[src/rtl/shift_left_pipe_if.sv]
// Handshake and data bundle for the pipelined left shift / rotate unit.
// master = operand producer and result consumer; slave = the shift unit.
// The carry signal exists only when SHL_CARRY_EN is defined.
interface shift_left_pipe_if #(
  parameter int WIDTH   = 32,
  parameter int SHAMT_W = 5
);
  logic               in_valid;
  logic               in_ready;
  logic               shift_rot;
  logic [SHAMT_W-1:0] r;
  logic [WIDTH-1:0]   x;
  logic               out_valid;
  logic               out_ready;
  logic [WIDTH-1:0]   y;
  logic               zero;
`ifdef SHL_CARRY_EN
  logic               carry;

  modport master (
    output in_valid, shift_rot, r, x, out_ready,
    input  in_ready, out_valid, y, zero, carry
  );

  modport slave (
    input  in_valid, shift_rot, r, x, out_ready,
    output in_ready, out_valid, y, zero, carry
  );
`else
  modport master (
    output in_valid, shift_rot, r, x, out_ready,
    input  in_ready, out_valid, y, zero
  );

  modport slave (
    input  in_valid, shift_rot, r, x, out_ready,
    output in_ready, out_valid, y, zero
  );
`endif
endinterface

[src/rtl/shift_left_pipe.sv]
// Pipelined logical shift left / rotate left, one registered stage per amount bit (MSB first).
// Latency: SHAMT_W cycles from accepted operand to out_valid, plus one per stall cycle; 1 result/cycle.
// Backpressure: whole pipe holds while out_valid & ~out_ready; in_ready = ~out_valid | out_ready.
// Optional macro SHL_CARRY_EN adds a registered carry output (last bit shifted out / wrapped in).
module shift_left_pipe #(
  parameter int WIDTH   = 32,
  parameter int SHAMT_W = 5
) (
  input  logic             clk,
  input  logic             rst,
  shift_left_pipe_if.slave bus
);

  // Stage decomposition only covers every amount when WIDTH is exactly 2^SHAMT_W.
  if ((1 << SHAMT_W) != WIDTH) begin : g_param_check
    $error("shift_left_pipe: WIDTH must equal 2**SHAMT_W");
  end

  // Stage registers. Stage k decides on amount bit SHAMT_W-1-k. The amount is
  // kept left-aligned (shifted up by one per stage) so every stage looks at the
  // MSB of what it receives; the last stage needs neither amount nor mode.
  logic [SHAMT_W-1:0] vld;
  logic [WIDTH-1:0]   dat [SHAMT_W];
  logic [SHAMT_W-1:0] amt [SHAMT_W-1];
  logic [SHAMT_W-2:0] rot;
  logic               zero_q;

  logic [SHAMT_W-1:0] nxt_vld;
  logic [WIDTH-1:0]   nxt_dat [SHAMT_W];
  logic [SHAMT_W-1:0] nxt_amt [SHAMT_W-1];
  logic [SHAMT_W-2:0] nxt_rot;

`ifdef SHL_CARRY_EN
  logic [SHAMT_W-1:0] cy;
  logic [SHAMT_W-1:0] nxt_cy;
`endif

  logic adv;

  // All stages move together; a held result freezes the entire pipe.
  assign adv           = ~vld[SHAMT_W-1] | bus.out_ready;
  assign bus.in_ready  = adv;
  assign bus.out_valid = vld[SHAMT_W-1];
  assign bus.y         = dat[SHAMT_W-1];
  assign bus.zero      = zero_q;
`ifdef SHL_CARRY_EN
  assign bus.carry     = cy[SHAMT_W-1];
`endif

  for (genvar k = 0; k < SHAMT_W; k++) begin : g_stage
    localparam int S = 1 << (SHAMT_W - 1 - k);

    logic             act;
    logic             rot_in;
    logic [WIDTH-1:0] d_in;
    logic [S-1:0]     wrap;

    // Stage 0 reads the operand port, later stages read the previous register.
    if (k == 0) begin : g_src
      assign act        = bus.r[SHAMT_W-1];
      assign rot_in     = bus.shift_rot;
      assign d_in       = bus.x;
      assign nxt_vld[0] = bus.in_valid;
    end else begin : g_src
      assign act        = amt[k-1][SHAMT_W-1];
      assign rot_in     = rot[k-1];
      assign d_in       = dat[k-1];
      assign nxt_vld[k] = vld[k-1];
    end

    // Remaining amount bits and mode ride along with the data.
    if (k < SHAMT_W - 1) begin : g_fwd
      if (k == 0) begin : g_amt
        assign nxt_amt[k] = bus.r << 1;
      end else begin : g_amt
        assign nxt_amt[k] = amt[k-1] << 1;
      end
      assign nxt_rot[k] = rot_in;
    end

    // Vacated LSBs: zero fill for shift, the top S bits for rotate.
    assign wrap       = rot_in ? d_in[WIDTH-1 -: S] : '0;
    assign nxt_dat[k] = act ? {d_in[WIDTH-S-1:0], wrap} : d_in;

`ifdef SHL_CARRY_EN
    // An active stage's carry is bit WIDTH-S of its input: the last bit pushed
    // out on a shift, and the bit that lands in the LSB on a rotate.
    logic cy_in;
    if (k == 0) begin : g_cy
      assign cy_in = 1'b0;
    end else begin : g_cy
      assign cy_in = cy[k-1];
    end
    assign nxt_cy[k] = act ? d_in[WIDTH-S] : cy_in;
`endif
  end

  // Pipeline registers: cleared on reset, loaded together whenever the pipe advances.
  always_ff @(posedge clk or posedge rst) begin
    if (rst) begin
      vld    <= '0;
      rot    <= '0;
      zero_q <= 1'b0;
      for (int i = 0; i < SHAMT_W; i++) begin
        dat[i] <= '0;
      end
      for (int i = 0; i < SHAMT_W - 1; i++) begin
        amt[i] <= '0;
      end
    end else if (adv) begin
      vld    <= nxt_vld;
      rot    <= nxt_rot;
      zero_q <= (nxt_dat[SHAMT_W-1] == '0);
      dat    <= nxt_dat;
      amt    <= nxt_amt;
    end
  end

`ifdef SHL_CARRY_EN
  // Carry tracking registers, advancing in lockstep with the data.
  always_ff @(posedge clk or posedge rst) begin
    if (rst) begin
      cy <= '0;
    end else if (adv) begin
      cy <= nxt_cy;
    end
  end
`endif

endmodule

[src/flat_wrapper.sv]
// flat-port wrapper written by rule: the top's interface ports become plain ports
module shift_left_pipe_flat 
#(
  parameter int WIDTH   = 32,
  parameter int SHAMT_W = 5
)
  (clk, rst, bus_in_valid, bus_shift_rot, bus_r, bus_x, bus_out_ready, bus_in_ready, bus_out_valid, bus_y, bus_zero);
  shift_left_pipe_if #(.WIDTH(WIDTH), .SHAMT_W(SHAMT_W)) bus_i ();
  input  logic clk;
  input  logic rst;
  input wire logic [$bits(bus_i.in_valid)-1:0] bus_in_valid;
  input wire logic [$bits(bus_i.shift_rot)-1:0] bus_shift_rot;
  input wire logic [$bits(bus_i.r)-1:0] bus_r;
  input wire logic [$bits(bus_i.x)-1:0] bus_x;
  input wire logic [$bits(bus_i.out_ready)-1:0] bus_out_ready;
  output wire logic [$bits(bus_i.in_ready)-1:0] bus_in_ready;
  output wire logic [$bits(bus_i.out_valid)-1:0] bus_out_valid;
  output wire logic [$bits(bus_i.y)-1:0] bus_y;
  output wire logic [$bits(bus_i.zero)-1:0] bus_zero;
  assign bus_i.in_valid = bus_in_valid;
  assign bus_i.shift_rot = bus_shift_rot;
  assign bus_i.r = bus_r;
  assign bus_i.x = bus_x;
  assign bus_i.out_ready = bus_out_ready;
  assign bus_in_ready = bus_i.in_ready;
  assign bus_out_valid = bus_i.out_valid;
  assign bus_y = bus_i.y;
  assign bus_zero = bus_i.zero;
  shift_left_pipe #(.WIDTH(WIDTH), .SHAMT_W(SHAMT_W)) u_core (.clk(clk), .rst(rst), .bus(bus_i));
endmodule
[config.mk]
export PLATFORM = ihp-sg13g2
export DESIGN_NAME = shift_left_pipe_flat
export DESIGN_NICKNAME = d
export VERILOG_FILES = /design/src/rtl/shift_left_pipe_if.sv /design/src/rtl/shift_left_pipe.sv /design/src/flat_wrapper.sv
export SDC_FILE = /design/constraint.sdc
export NUM_CORES = 1
export LEC_CHECK = 0
export BUFFER_PORTS_ARGS = -buffer_cell sg13g2_buf_2
export CAP_MARGIN = 20
export CELL_PAD_IN_SITES_DETAIL_PLACEMENT = 1
export CELL_PAD_IN_SITES_GLOBAL_PLACEMENT = 1
export CORE_ASPECT_RATIO = 0.7
export CORE_MARGIN = 20
export CORE_UTILIZATION = 48
export CTS_CLUSTER_SIZE = 4
export DETAILED_ROUTE_END_ITERATION = 8
export PLACE_DENSITY_LB_ADDON = 0.1
export SLEW_MARGIN = 20
export SYNTH_ARGS = -nofsm -noshare
export SYNTH_HDL_FRONTEND = slang
export SYNTH_SLANG_ARGS = --single-unit
[constraint.sdc]
create_clock -name clk -period 6.2 [get_ports clk]
set_clock_uncertainty 0.2 [all_clocks]
set_input_delay 1.24 -clock clk [delete_from_list [all_inputs] [get_ports clk]]
set_output_delay 1.24 -clock clk [all_outputs]
set_load 0.05 [all_outputs]
==> results of run 1 <==
==> cells in the mapped netlist (all sizes together) <==
cell type,number
o21ai,166
and2,160
nand3,1
inv,7
buf,77
mux2,14
a22oi,31
nand2b,1
nor2b,1
and4,1
dfrbpq,180
nor4,7
nand2,165
nand4,1
a21oi,129
nor3,1
==> registers in the layout (all words and copies together), names as in the netlist <==
signal and flops:
u_core.rot 4, u_core.g_stage.d_in 128, u_core.vld 5, u_core.bus.zero 1, u_core.amt 10, u_core.bus.y 32
==> per-stage QoR <==
stage	util [%]	cells	setup slack (ps)	cell area, sq um	hold WS, ps
detailed placement	50.0	1071	3140	16600	79.1
global placement	50.0	1071	3160	16600	71.7
finish	54.7	1132	3160	18200	81.2
global route	54.7	1132	3130	18200	97.2
floorplan	-	942	1500	16300	62.3
CTS	54.7	1132	3150	18200	86.0
==> layout make-up <==
type	count	area share (%)
Timing Repair Buffer	206	8.98
Inverter	7	0.349
Multi-Input combinational cell	678	33.5
Clock buffer	49	8.28
Clock inverter	12	0.359
Sequential cell	180	48.5
==> kinds of logic after synthesis <==
group	Yosys count
AO/OA/AOI/OAI	326
buffers and inverters	84
flip-flops	180
AND/OR/NAND/NOR	338
multiplexers	14
==> where the power goes <==
part / total, mW / internal, mW / switching [mW]
combinational: 1.08 / 0.387 / 0.693
sequential: 2.46 / 2.20 / 0.262
clock: 1.15 / 0.771 / 0.376
==> worst paths after layout <==
kind | slack, ps | end | cells past startpoint | from
max in group asynchronous | 3530 | u_core.g_stage[4].d_in[9] | 7 | rst
hold / removal | 80 | u_core.bus.y[16] | 2 | u_core.bus.y[16]
min in group asynchronous | 1000 | u_core.bus.y[22] | 2 | rst
setup / recovery | 3160 | bus_in_ready | 4 | bus_out_ready
hold reg to reg | 80 | u_core.bus.y[16] | 2 | u_core.bus.y[16]
setup reg to reg | 4220 | u_core.g_stage[1].d_in[8] | 9 | u_core.vld[4]
==> worst max-delay path: stages <==
cell	delay (ps)
buf_2	60
nor2b_2	130
inv_8	40
buf_2	130
==> cell usage in the layout, fill, tap and decap left out, drive strengths merged, types with 7 or more instances in the layout <==
cell,Yosys,final
dfrbpq,180,180
and2,160,160
inv,7,19
buf,77,255
nor4,7,7
a21oi,129,129
mux2,14,14
nand2,165,165
a22oi,31,31
o21ai,166,166
==> per-layer routing <==
layer | global-route usage, % | routed length, um | up-vias
Metal1 | - | - | 3724
Metal2 | 21.4 | 17400 | 3344
Metal3 | 14.5 | 15300 | 90
Metal4 | 0.0800 | 368 | 14
Metal5 | 0.189 | 219 | -
==> results.sh, run 1 <==
export IMPL_tns_ps=0
export IMPL_syn_nets=984
export IMPL_finalCriticalPeriod_ps=3040
export IMPL_io_pin_count=77
export IMPL_yosysWarnings=1
export IMPL_wirelength_um=33300
export IMPL_drive_above_1_share_pct=11.9
export IMPL_gp_congestion=0.501
export IMPL_synth_comb_area_leader="compound AO/OA/AOI/OAI gates"
export IMPL_synth_mux_area_share_pct=1.56
export IMPL_fin_total_pwr_mw=4.69
export IMPL_ys_top_cells_by_area="dfrbpq_1 54%, o21ai_1 9.2%, and2_1 8.9%, nand2_1 7.3%, a21oi_1 7.2%"
export IMPL_critical_path_max_fanout=3
export IMPL_drtIter0Drc=243
export IMPL_tap_cells=0
export IMPL_start_util_pct=49.1
export IMPL_synth_seq_cells=180
export IMPL_synthXorXnorAreaFrac_pct=0
export IMPL_dpl_hpwl_um=25900
export IMPL_postCtsHoldBufs=0
export IMPL_drc=0
export IMPL_cts_buffer_depth=3
export IMPL_violations="max-fanout violations"
export IMPL_wl_per_cell_um=29.4
export IMPL_clkTransAtPathRegs_ps=30
export IMPL_cts_tree="done"
export IMPL_setup_viol=0
export IMPL_dr_pass1_iters=4
export IMPL_drv_slew=0
export IMPL_grt_pass1_vias=7773
export IMPL_vdd_drop_max_v=0.00627
export IMPL_hold_viol=0
export IMPL_syn_cell_area_sq_um=16300
export IMPL_p_leak_nw=949
export IMPL_grt_first_pass_wirelength_um=52500
export IMPL_ys_types=23
export IMPL_arrival_ps=1600
export IMPL_dieWidth_um=260
export IMPL_root_buffer="buf_8"
export IMPL_cts_resized=0
export IMPL_fmax_ghz=0.329
export IMPL_overflow=0
export IMPL_clock_sinks=180
export IMPL_routed_via_density=6.34
export IMPL_numCtsBuffers=49
export IMPL_area_sequential_sq_um=8820
export IMPL_synth_compound_area_share_pct=18.5
export IMPL_synthSimpleGateAreaFrac_pct=17.3
export IMPL_antenna_found_initial=0
export IMPL_rsz0062_at_grt="false"
export IMPL_netlist_instances=942
export IMPL_core_sq_um=33200
export IMPL_finalNetCount=1164
export IMPL_diodes=0
export IMPL_drv_cap=0
export IMPL_netlist_area_leader_share_pct=54.1
export IMPL_h_tree_depth=5
export IMPL_fin_crit_sh_pct=49.0
export IMPL_hold_class="flip-flop to flip-flop"
export IMPL_ant_nets=0
export IMPL_grt_use_total_pct=8.85
export IMPL_syn_area_per_cell_sq_um=17.3
export IMPL_relSlewSlack_pct=86.8
export IMPL_status="complete, but fails checks"
export IMPL_post_cts_setup_buffers=0
export IMPL_cp_required_ps=4760
export IMPL_crit_path_end_kind="primary output"
export IMPL_dieArea_sq_um=50500
export IMPL_io_buffers=76
export IMPL_fp_row_count=40
export IMPL_critPathKind="primary input to primary output"
export IMPL_grt_start_max_net_pins=17
export IMPL_fillers=2159
export IMPL_syn2layout_area_growth_pct=11.5
export IMPL_fanout_violations=1
export IMPL_ys_seq_area_share_pct=54.1
export IMPL_num_vias=7172
export IMPL_tightest_slew_ps=332
export IMPL_clk_latency_ps=370
export IMPL_startpoint_type="primary input"
export IMPL_die_y_um=194
export IMPL_multiInputGateArea_sq_um=6090
export IMPL_power_density_nw_per_um2=258
export IMPL_yosys_area_top_type="dfrbpq_1"
No activity file was read; power rests on OpenSTA's default activity.
==> run 2, diff against run 1 <==
==> constraint.sdc (replaced) <==
create_clock -name clk -period 2.9 [get_ports clk]
set_clock_uncertainty 0.2 [all_clocks]
set_input_delay 0.58 -clock clk [delete_from_list [all_inputs] [get_ports clk]]
set_output_delay 0.58 -clock clk [all_outputs]
set_load 0.05 [all_outputs]
==> run 2 against run 1 <==
The run still ends with max-fanout violations unresolved. Setup slack lost 2100 ps. First-iteration DRC count grew 0.41%. Clock-buffer cell count is the same. Clock power grew 110%. Power grew 110%. Core utilization grew 0.093 points. Via count shrank 0.78%. Critical path type unchanged. Critical endpoint unchanged.
==> results.sh, run 2 (synthesized netlist as in run 1, its figures left out) <==
export IMPL_clkPwrFrac_pct=24.6
export IMPL_design_area_sq_um=18200
export IMPL_h_tree_depth=5
export IMPL_critical_path_top_delay_family="buffers and inverters"
export IMPL_diodes=0
export IMPL_cts_resized=0
export IMPL_root_buffer="buf_8"
export IMPL_mostFrequentLayoutCell="dfrbpq_1"
export IMPL_post_cts_setup_buffers=0
export IMPL_start_util_pct=49.1
export IMPL_rsz0062_at_grt="false"
export IMPL_path_cells="buf_2 > nor2b_2 > inv_8 > buf_2"
export IMPL_grt_start_max_net_pins=17
export IMPL_rrSetupSlack_ps=1100
export IMPL_drc=0
export IMPL_hp_start="u_core.amt[18]"
export IMPL_die_y_um=194
export IMPL_hold_end="u_core.amt[14]"
export IMPL_core_sq_um=33200
export IMPL_cts_buffer_depth=3
export IMPL_violations="max-fanout violations"
export IMPL_fillers=2171
export IMPL_arrival_ps=1080
export IMPL_critical_path_max_fanout=8
export IMPL_post_place_ws_ps=739
export IMPL_hold_depth=2
export IMPL_p_leak_nw=947
export IMPL_ff2ff_path_depth=8
export IMPL_crit_path_max_incr_delay_ps=200
export IMPL_hold_viol=0
export IMPL_power_switching_mw=2.84
export IMPL_rr_startpoint="u_core.vld[4]"
export IMPL_grt_use_total_pct=8.89
export IMPL_cp_common_cell="buf_2"
export IMPL_switching_share_pct=28.3
export IMPL_dieArea_sq_um=50500
export IMPL_fanout_violations=1
export IMPL_power_frac_comb_pct=22.9
export IMPL_seqPwrFrac_pct=52.5
export IMPL_routed_via_density=6.27
export IMPL_fin_crit_sh_pct=64.1
export IMPL_antenna_found_initial=0
export IMPL_setup_viol=0
export IMPL_vdd_drop_max_v=0.00706
export IMPL_fp_row_count=40
export IMPL_numCtsBuffers=49
export IMPL_critPathKind="primary input to primary output"
export IMPL_io_buffers=76
export IMPL_io_pin_count=77
export IMPL_power_density_nw_per_um2=551
export IMPL_place_area_sq_um=16600
export IMPL_setup_slack_ps=1040
export IMPL_grt_pass1_vias=7775
export IMPL_relSlewSlack_pct=87.8
export IMPL_status="complete, but fails checks"
export IMPL_drtIter0Drc=244
export IMPL_wl_per_cell_um=29.4
export IMPL_clock_sinks=180
export IMPL_grt_first_pass_wirelength_um=53000
export IMPL_cts_tree="done"
export IMPL_finalCriticalPeriod_ps=1860
export IMPL_gp_congestion=0.499
export IMPL_crit_slowest_cell="nor2b_2"
export IMPL_cp_required_ps=2120
export IMPL_largest_reg_flops=128
export IMPL_fin_total_pwr_mw=10.0
export IMPL_drv_cap=0
export IMPL_tightest_slew_ps=305
export IMPL_drive_above_1_share_pct=12.1
export IMPL_dr_pass1_iters=4
export IMPL_fmax_ghz=0.538
export IMPL_postCtsHoldBufs=0
export IMPL_tap_cells=0
export IMPL_clk_latency_ps=380
export IMPL_ant_nets=0
export IMPL_tns_ps=0
export IMPL_dpl_hpwl_um=25900
export IMPL_num_vias=7116
export IMPL_intPower_mw=7.19
export IMPL_hold_class="flip-flop to flip-flop"
export IMPL_timing_rr_end="u_core.g_stage[4].d_in[5]"
export IMPL_wirelength_um=33300
export IMPL_startpoint_type="primary input"
export IMPL_finalNetCount=1167
export IMPL_crit_path_end_kind="primary output"
export IMPL_syn2layout_area_growth_pct=11.7
export IMPL_path_buf_inv=3
export IMPL_drv_slew=0
export IMPL_dieWidth_um=260
export IMPL_overflow=0
export IMPL_mostFrequentLayoutCells="180 x dfrbpq_1, 166 x o21ai_1, 165 x nand2_1, 160 x and2_1, 132 x buf_1"
export IMPL_clkTransAtPathRegs_ps=30
## run 2: cell count changes in the layout (fill, tap and decap cells not counted)
cell   before  now
buf_4       0    1
inv_2       4    5
inv_1      13   12
buf_1     130  132
## run 2: tightest hold or removal path: stages (launching register included)
cell and delay, ps:
dfrbpq_1 180, nand2_1 40, o21ai_1 40
## run 2: metrics by stage
stage	util, %	instances	hold slack, ps
after detailed placement	50.0	1074	79.6
after global routing	54.8	1135	99.0
final	54.8	1135	83.5
after CTS	54.8	1135	88.5
after floorplan	-	942	62.3
after global placement	50.0	1074	70.4
## run 2: worst max path at each step
stage	endpoint	depth (start not counted)	startpoint	slack, ps
after floorplan	u_core.amt[12]	1	rst	360
after global placement	u_core.g_stage[4].d_in[12]	9	bus_out_ready	800
final	bus_in_ready	4	bus_out_ready	1040
after global routing	u_core.g_stage[4].d_in[5]	9	bus_out_ready	960
after detailed placement	u_core.g_stage[4].d_in[13]	9	bus_out_ready	740
after CTS	bus_in_ready	4	bus_out_ready	1030
## run 2: power by group through the flow
| stage | sequential, mW | combinational (mW) | clock (mW) |
|---|---|---|---|
| 2_1_floorplan | 5.37 | 1.66 | 0 |
| 3_5_place_dp | 5.30 | 2.29 | 0 |
| 4_1_cts | 5.28 | 2.32 | 2.49 |
| 6_report | 5.27 | 2.30 | 2.47 |
| 5_1_grt | 5.36 | 2.56 | 2.59 |
| 3_3_place_gp | 5.28 | 2.20 | 0 |
## run 2: layout make-up
class	count	area (sq um)	share of cell area, %
clock inverters	12	65.3	0.359
multi-input cells	678	6090	33.5
repair buffers	209	1660	9.13
flip-flops and latches	180	8820	48.4
clock buffers	49	1500	8.26
inverters	7	65.3	0.359
## run 2: routing by layer
metal	global-route usage, %	routed length, um
Metal2	21.0	17100
Metal3	14.9	15600
Metal4	0.0711	315
Metal5	0.284	294
==> run 3, diff against run 2 <==
--- a/config.mk
+++ b/config.mk
@@ -11,7 +11,7 @@
 export CELL_PAD_IN_SITES_GLOBAL_PLACEMENT = 1
 export CORE_ASPECT_RATIO = 0.7
 export CORE_MARGIN = 20
-export CORE_UTILIZATION = 48
+export CORE_UTILIZATION = 44
 export CTS_CLUSTER_SIZE = 4
 export DETAILED_ROUTE_END_ITERATION = 8
 export PLACE_DENSITY_LB_ADDON = 0.1
==> constraint.sdc (replaced) <==
create_clock -name clk -period 1.7 [get_ports clk]
set_clock_uncertainty 0.2 [all_clocks]
set_input_delay 0.34 -clock clk [delete_from_list [all_inputs] [get_ports clk]]
set_output_delay 0.34 -clock clk [all_outputs]
set_load 0.05 [all_outputs]
==> run 3 against run 2 <==
Global-route usage is 0.30 points lower. The flow still finishes with violations (max-fanout violations). Sequential share of layout area shrank 1.8 points. Largest power group unchanged. Critical path depth grew 1. Sequential power rose by 71%.
==> results.sh, run 3 (synthesized netlist as in run 1, its figures left out) <==
export IMPL_area_sequential_sq_um=8820
export IMPL_startpoint_type="primary input"
export IMPL_vdd_drop_max_v=0.0150
export IMPL_io_pin_count=77
export IMPL_h_tree_depth=5
export IMPL_fanout_violations=1
export IMPL_num_vias=7267
export IMPL_holdWs_ps=16.1
export IMPL_rr_startpoint="u_core.vld[4]"
export IMPL_drv_slew=0
export IMPL_gp_congestion=0.481
export IMPL_multiInputGateArea_sq_um=6090
export IMPL_rrSetupSlack_ps=270
export IMPL_wl_per_cell_um=29.7
export IMPL_power_density_nw_per_um2=921
export IMPL_grt_start_max_net_pins=17
export IMPL_path_buf_inv=4
export IMPL_largest_reg_flops=128
export IMPL_cts_resized=0
export IMPL_path_depth=5
export IMPL_syn2layout_area_growth_pct=16.0
export IMPL_metal3_length_um=16100
export IMPL_overflow=0
export IMPL_clkPwrFrac_pct=24.1
export IMPL_numCtsBuffers=49
export IMPL_arrival_ps=1120
export IMPL_finalCriticalPeriod_ps=1660
export IMPL_cp_required_ps=1160
export IMPL_critPathKind="primary input to primary output"
export IMPL_dpl_hpwl_um=27100
export IMPL_mostFrequentLayoutCell="dfrbpq_1"
export IMPL_power_frac_comb_pct=24.2
export IMPL_drtIter0Drc=290
export IMPL_dieArea_sq_um=54300
export IMPL_wirelength_um=35000
export IMPL_setup_viol=0
export IMPL_path_cells="dlygate4sd3_1 > buf_2 > nor2b_2 > inv_8 > buf_2"
export IMPL_mostFrequentLayoutCells="180 x dfrbpq_1, 166 x o21ai_1, 165 x nand2_1, 160 x and2_1, 129 x a21oi_1"
export IMPL_fin_crit_sh_pct=97.4
export IMPL_cp_startpoint="bus_out_ready"
export IMPL_ant_nets=0
export IMPL_crit_path_end_kind="primary output"
export IMPL_tns_ps=0
export IMPL_grt_first_pass_wirelength_um=54500
export IMPL_crit_path_max_incr_delay_ps=360
export IMPL_grt_pass1_vias=7799
export IMPL_status="complete, but fails checks"
export IMPL_fmax_ghz=0.604
export IMPL_hold_viol=0
export IMPL_seqPwrFrac_pct=51.7
export IMPL_hold_class="primary input to flip-flop"
export IMPL_finalNetCount=1209
export IMPL_ff2ff_path_depth=7
export IMPL_diodes=0
export IMPL_cts_buffer_depth=3
export IMPL_root_buffer="buf_8"
export IMPL_p_leak_nw=1060
export IMPL_antenna_found_initial=0
export IMPL_cp_common_cell="buf_2"
export IMPL_intPower_mw=12.5
export IMPL_dr_pass1_iters=4
export IMPL_start_util_pct=45.9
export IMPL_timing_rr_end="u_core.bus.y[23]"
export IMPL_metal4_length_um=138
export IMPL_clk_latency_ps=370
export IMPL_crit_slowest_cell="dlygate4sd3_1"
export IMPL_dieWidth_um=270
export IMPL_crit_end="bus_in_ready"
export IMPL_fp_row_count=41
export IMPL_clock_sinks=180
export IMPL_violations="max-fanout violations"
export IMPL_power_switching_mw=4.95
export IMPL_rsz0062_at_grt="false"
export IMPL_clkTransAtPathRegs_ps=30
export IMPL_relSlewSlack_pct=87.7
export IMPL_metal2Wirelength_um=18700
export IMPL_die_y_um=201
export IMPL_critical_path_max_fanout=8
export IMPL_io_buffers=76
export IMPL_tap_cells=0
export IMPL_grt_use_total_pct=8.60
export IMPL_switching_share_pct=28.4
export IMPL_drc=0
export IMPL_drive_above_1_share_pct=15.0
export IMPL_critical_path_top_delay_family="buffers and inverters"
export IMPL_routed_via_density=6.17
export IMPL_drv_cap=0
export IMPL_core_sq_um=35600
export IMPL_tightest_slew_ps=308
export IMPL_fillers=2344
export IMPL_cts_tree="done"
[run 3: worst min-delay path by stage]
stage,endpoint,cells past startpoint,from
detailed placement,u_core.bus.y[5],2,u_core.bus.y[5]
global placement,u_core.amt[14],2,u_core.amt[18]
floorplan,u_core.amt[14],2,u_core.amt[18]
global route,u_core.g_stage[1].d_in[25],3,bus_x[25]
finish,u_core.g_stage[1].d_in[3],3,bus_x[3]
CTS,u_core.g_stage[1].d_in[15],3,bus_x[31]
[run 3: power groups by stage]
stage | registers (mW) | clock network [mW] | logic [mW]
3_5_place_dp | 9.06 | 0 | 4.17
4_1_cts | 9.03 | 4.22 | 4.23
2_1_floorplan | 9.13 | 0 | 2.83
6_report | 9.01 | 4.20 | 4.21
5_1_grt | 9.17 | 4.41 | 4.66
3_3_place_gp | 9.01 | 0 | 4.01
[run 3: final cells by class]
| class | instances | area share (%) |
|---|---|---|
| Sequential cell | 180 | 46.6 |
| Multi-Input combinational cell | 678 | 32.2 |
| Timing Repair Buffer | 251 | 12.5 |
| Clock buffer | 49 | 7.95 |
| Inverter | 7 | 0.365 |
| Clock inverter | 12 | 0.345 |
[run 3: metal layers]
layer,global-route usage [%],part of all wire [%],vias up
Metal5,0,0,-
Metal2,21.1,53,3425
Metal4,0,0.39,0
Metal1,-,-,3816
Metal3,14.1,46,26
[run 3: metrics by stage]
stage	std cells	cell area (sq um)	util (%)	total power, mW	setup WS (ps)
2_1_floorplan	942	16300	-	12.0	164
3_3_place_gp	1100	17100	48.1	13.0	206
3_5_place_dp	1100	17100	48.1	13.2	140
4_1_cts	1174	18900	53.1	17.5	14.3
5_1_grt	1177	18900	53.2	18.2	14.9
6_report	1177	18900	53.2	17.4	43.5
[run 3: what timing repair did]
action / in CTS / in global routing
setup buffers: 0 / 2
hold buffers: 13 / 1
setup endpoints to repair: 0 / 1
endpoints found under the hold margin: 13 / 1
[run 3: worst register-to-register path: stages (launching register included)]
cell,delay (ps)
dfrbpq_1,190
nor2b_2,190
buf_1,200
buf_8,140
buf_2,110
buf_2,130
nand2_1,90
o21ai_1,50
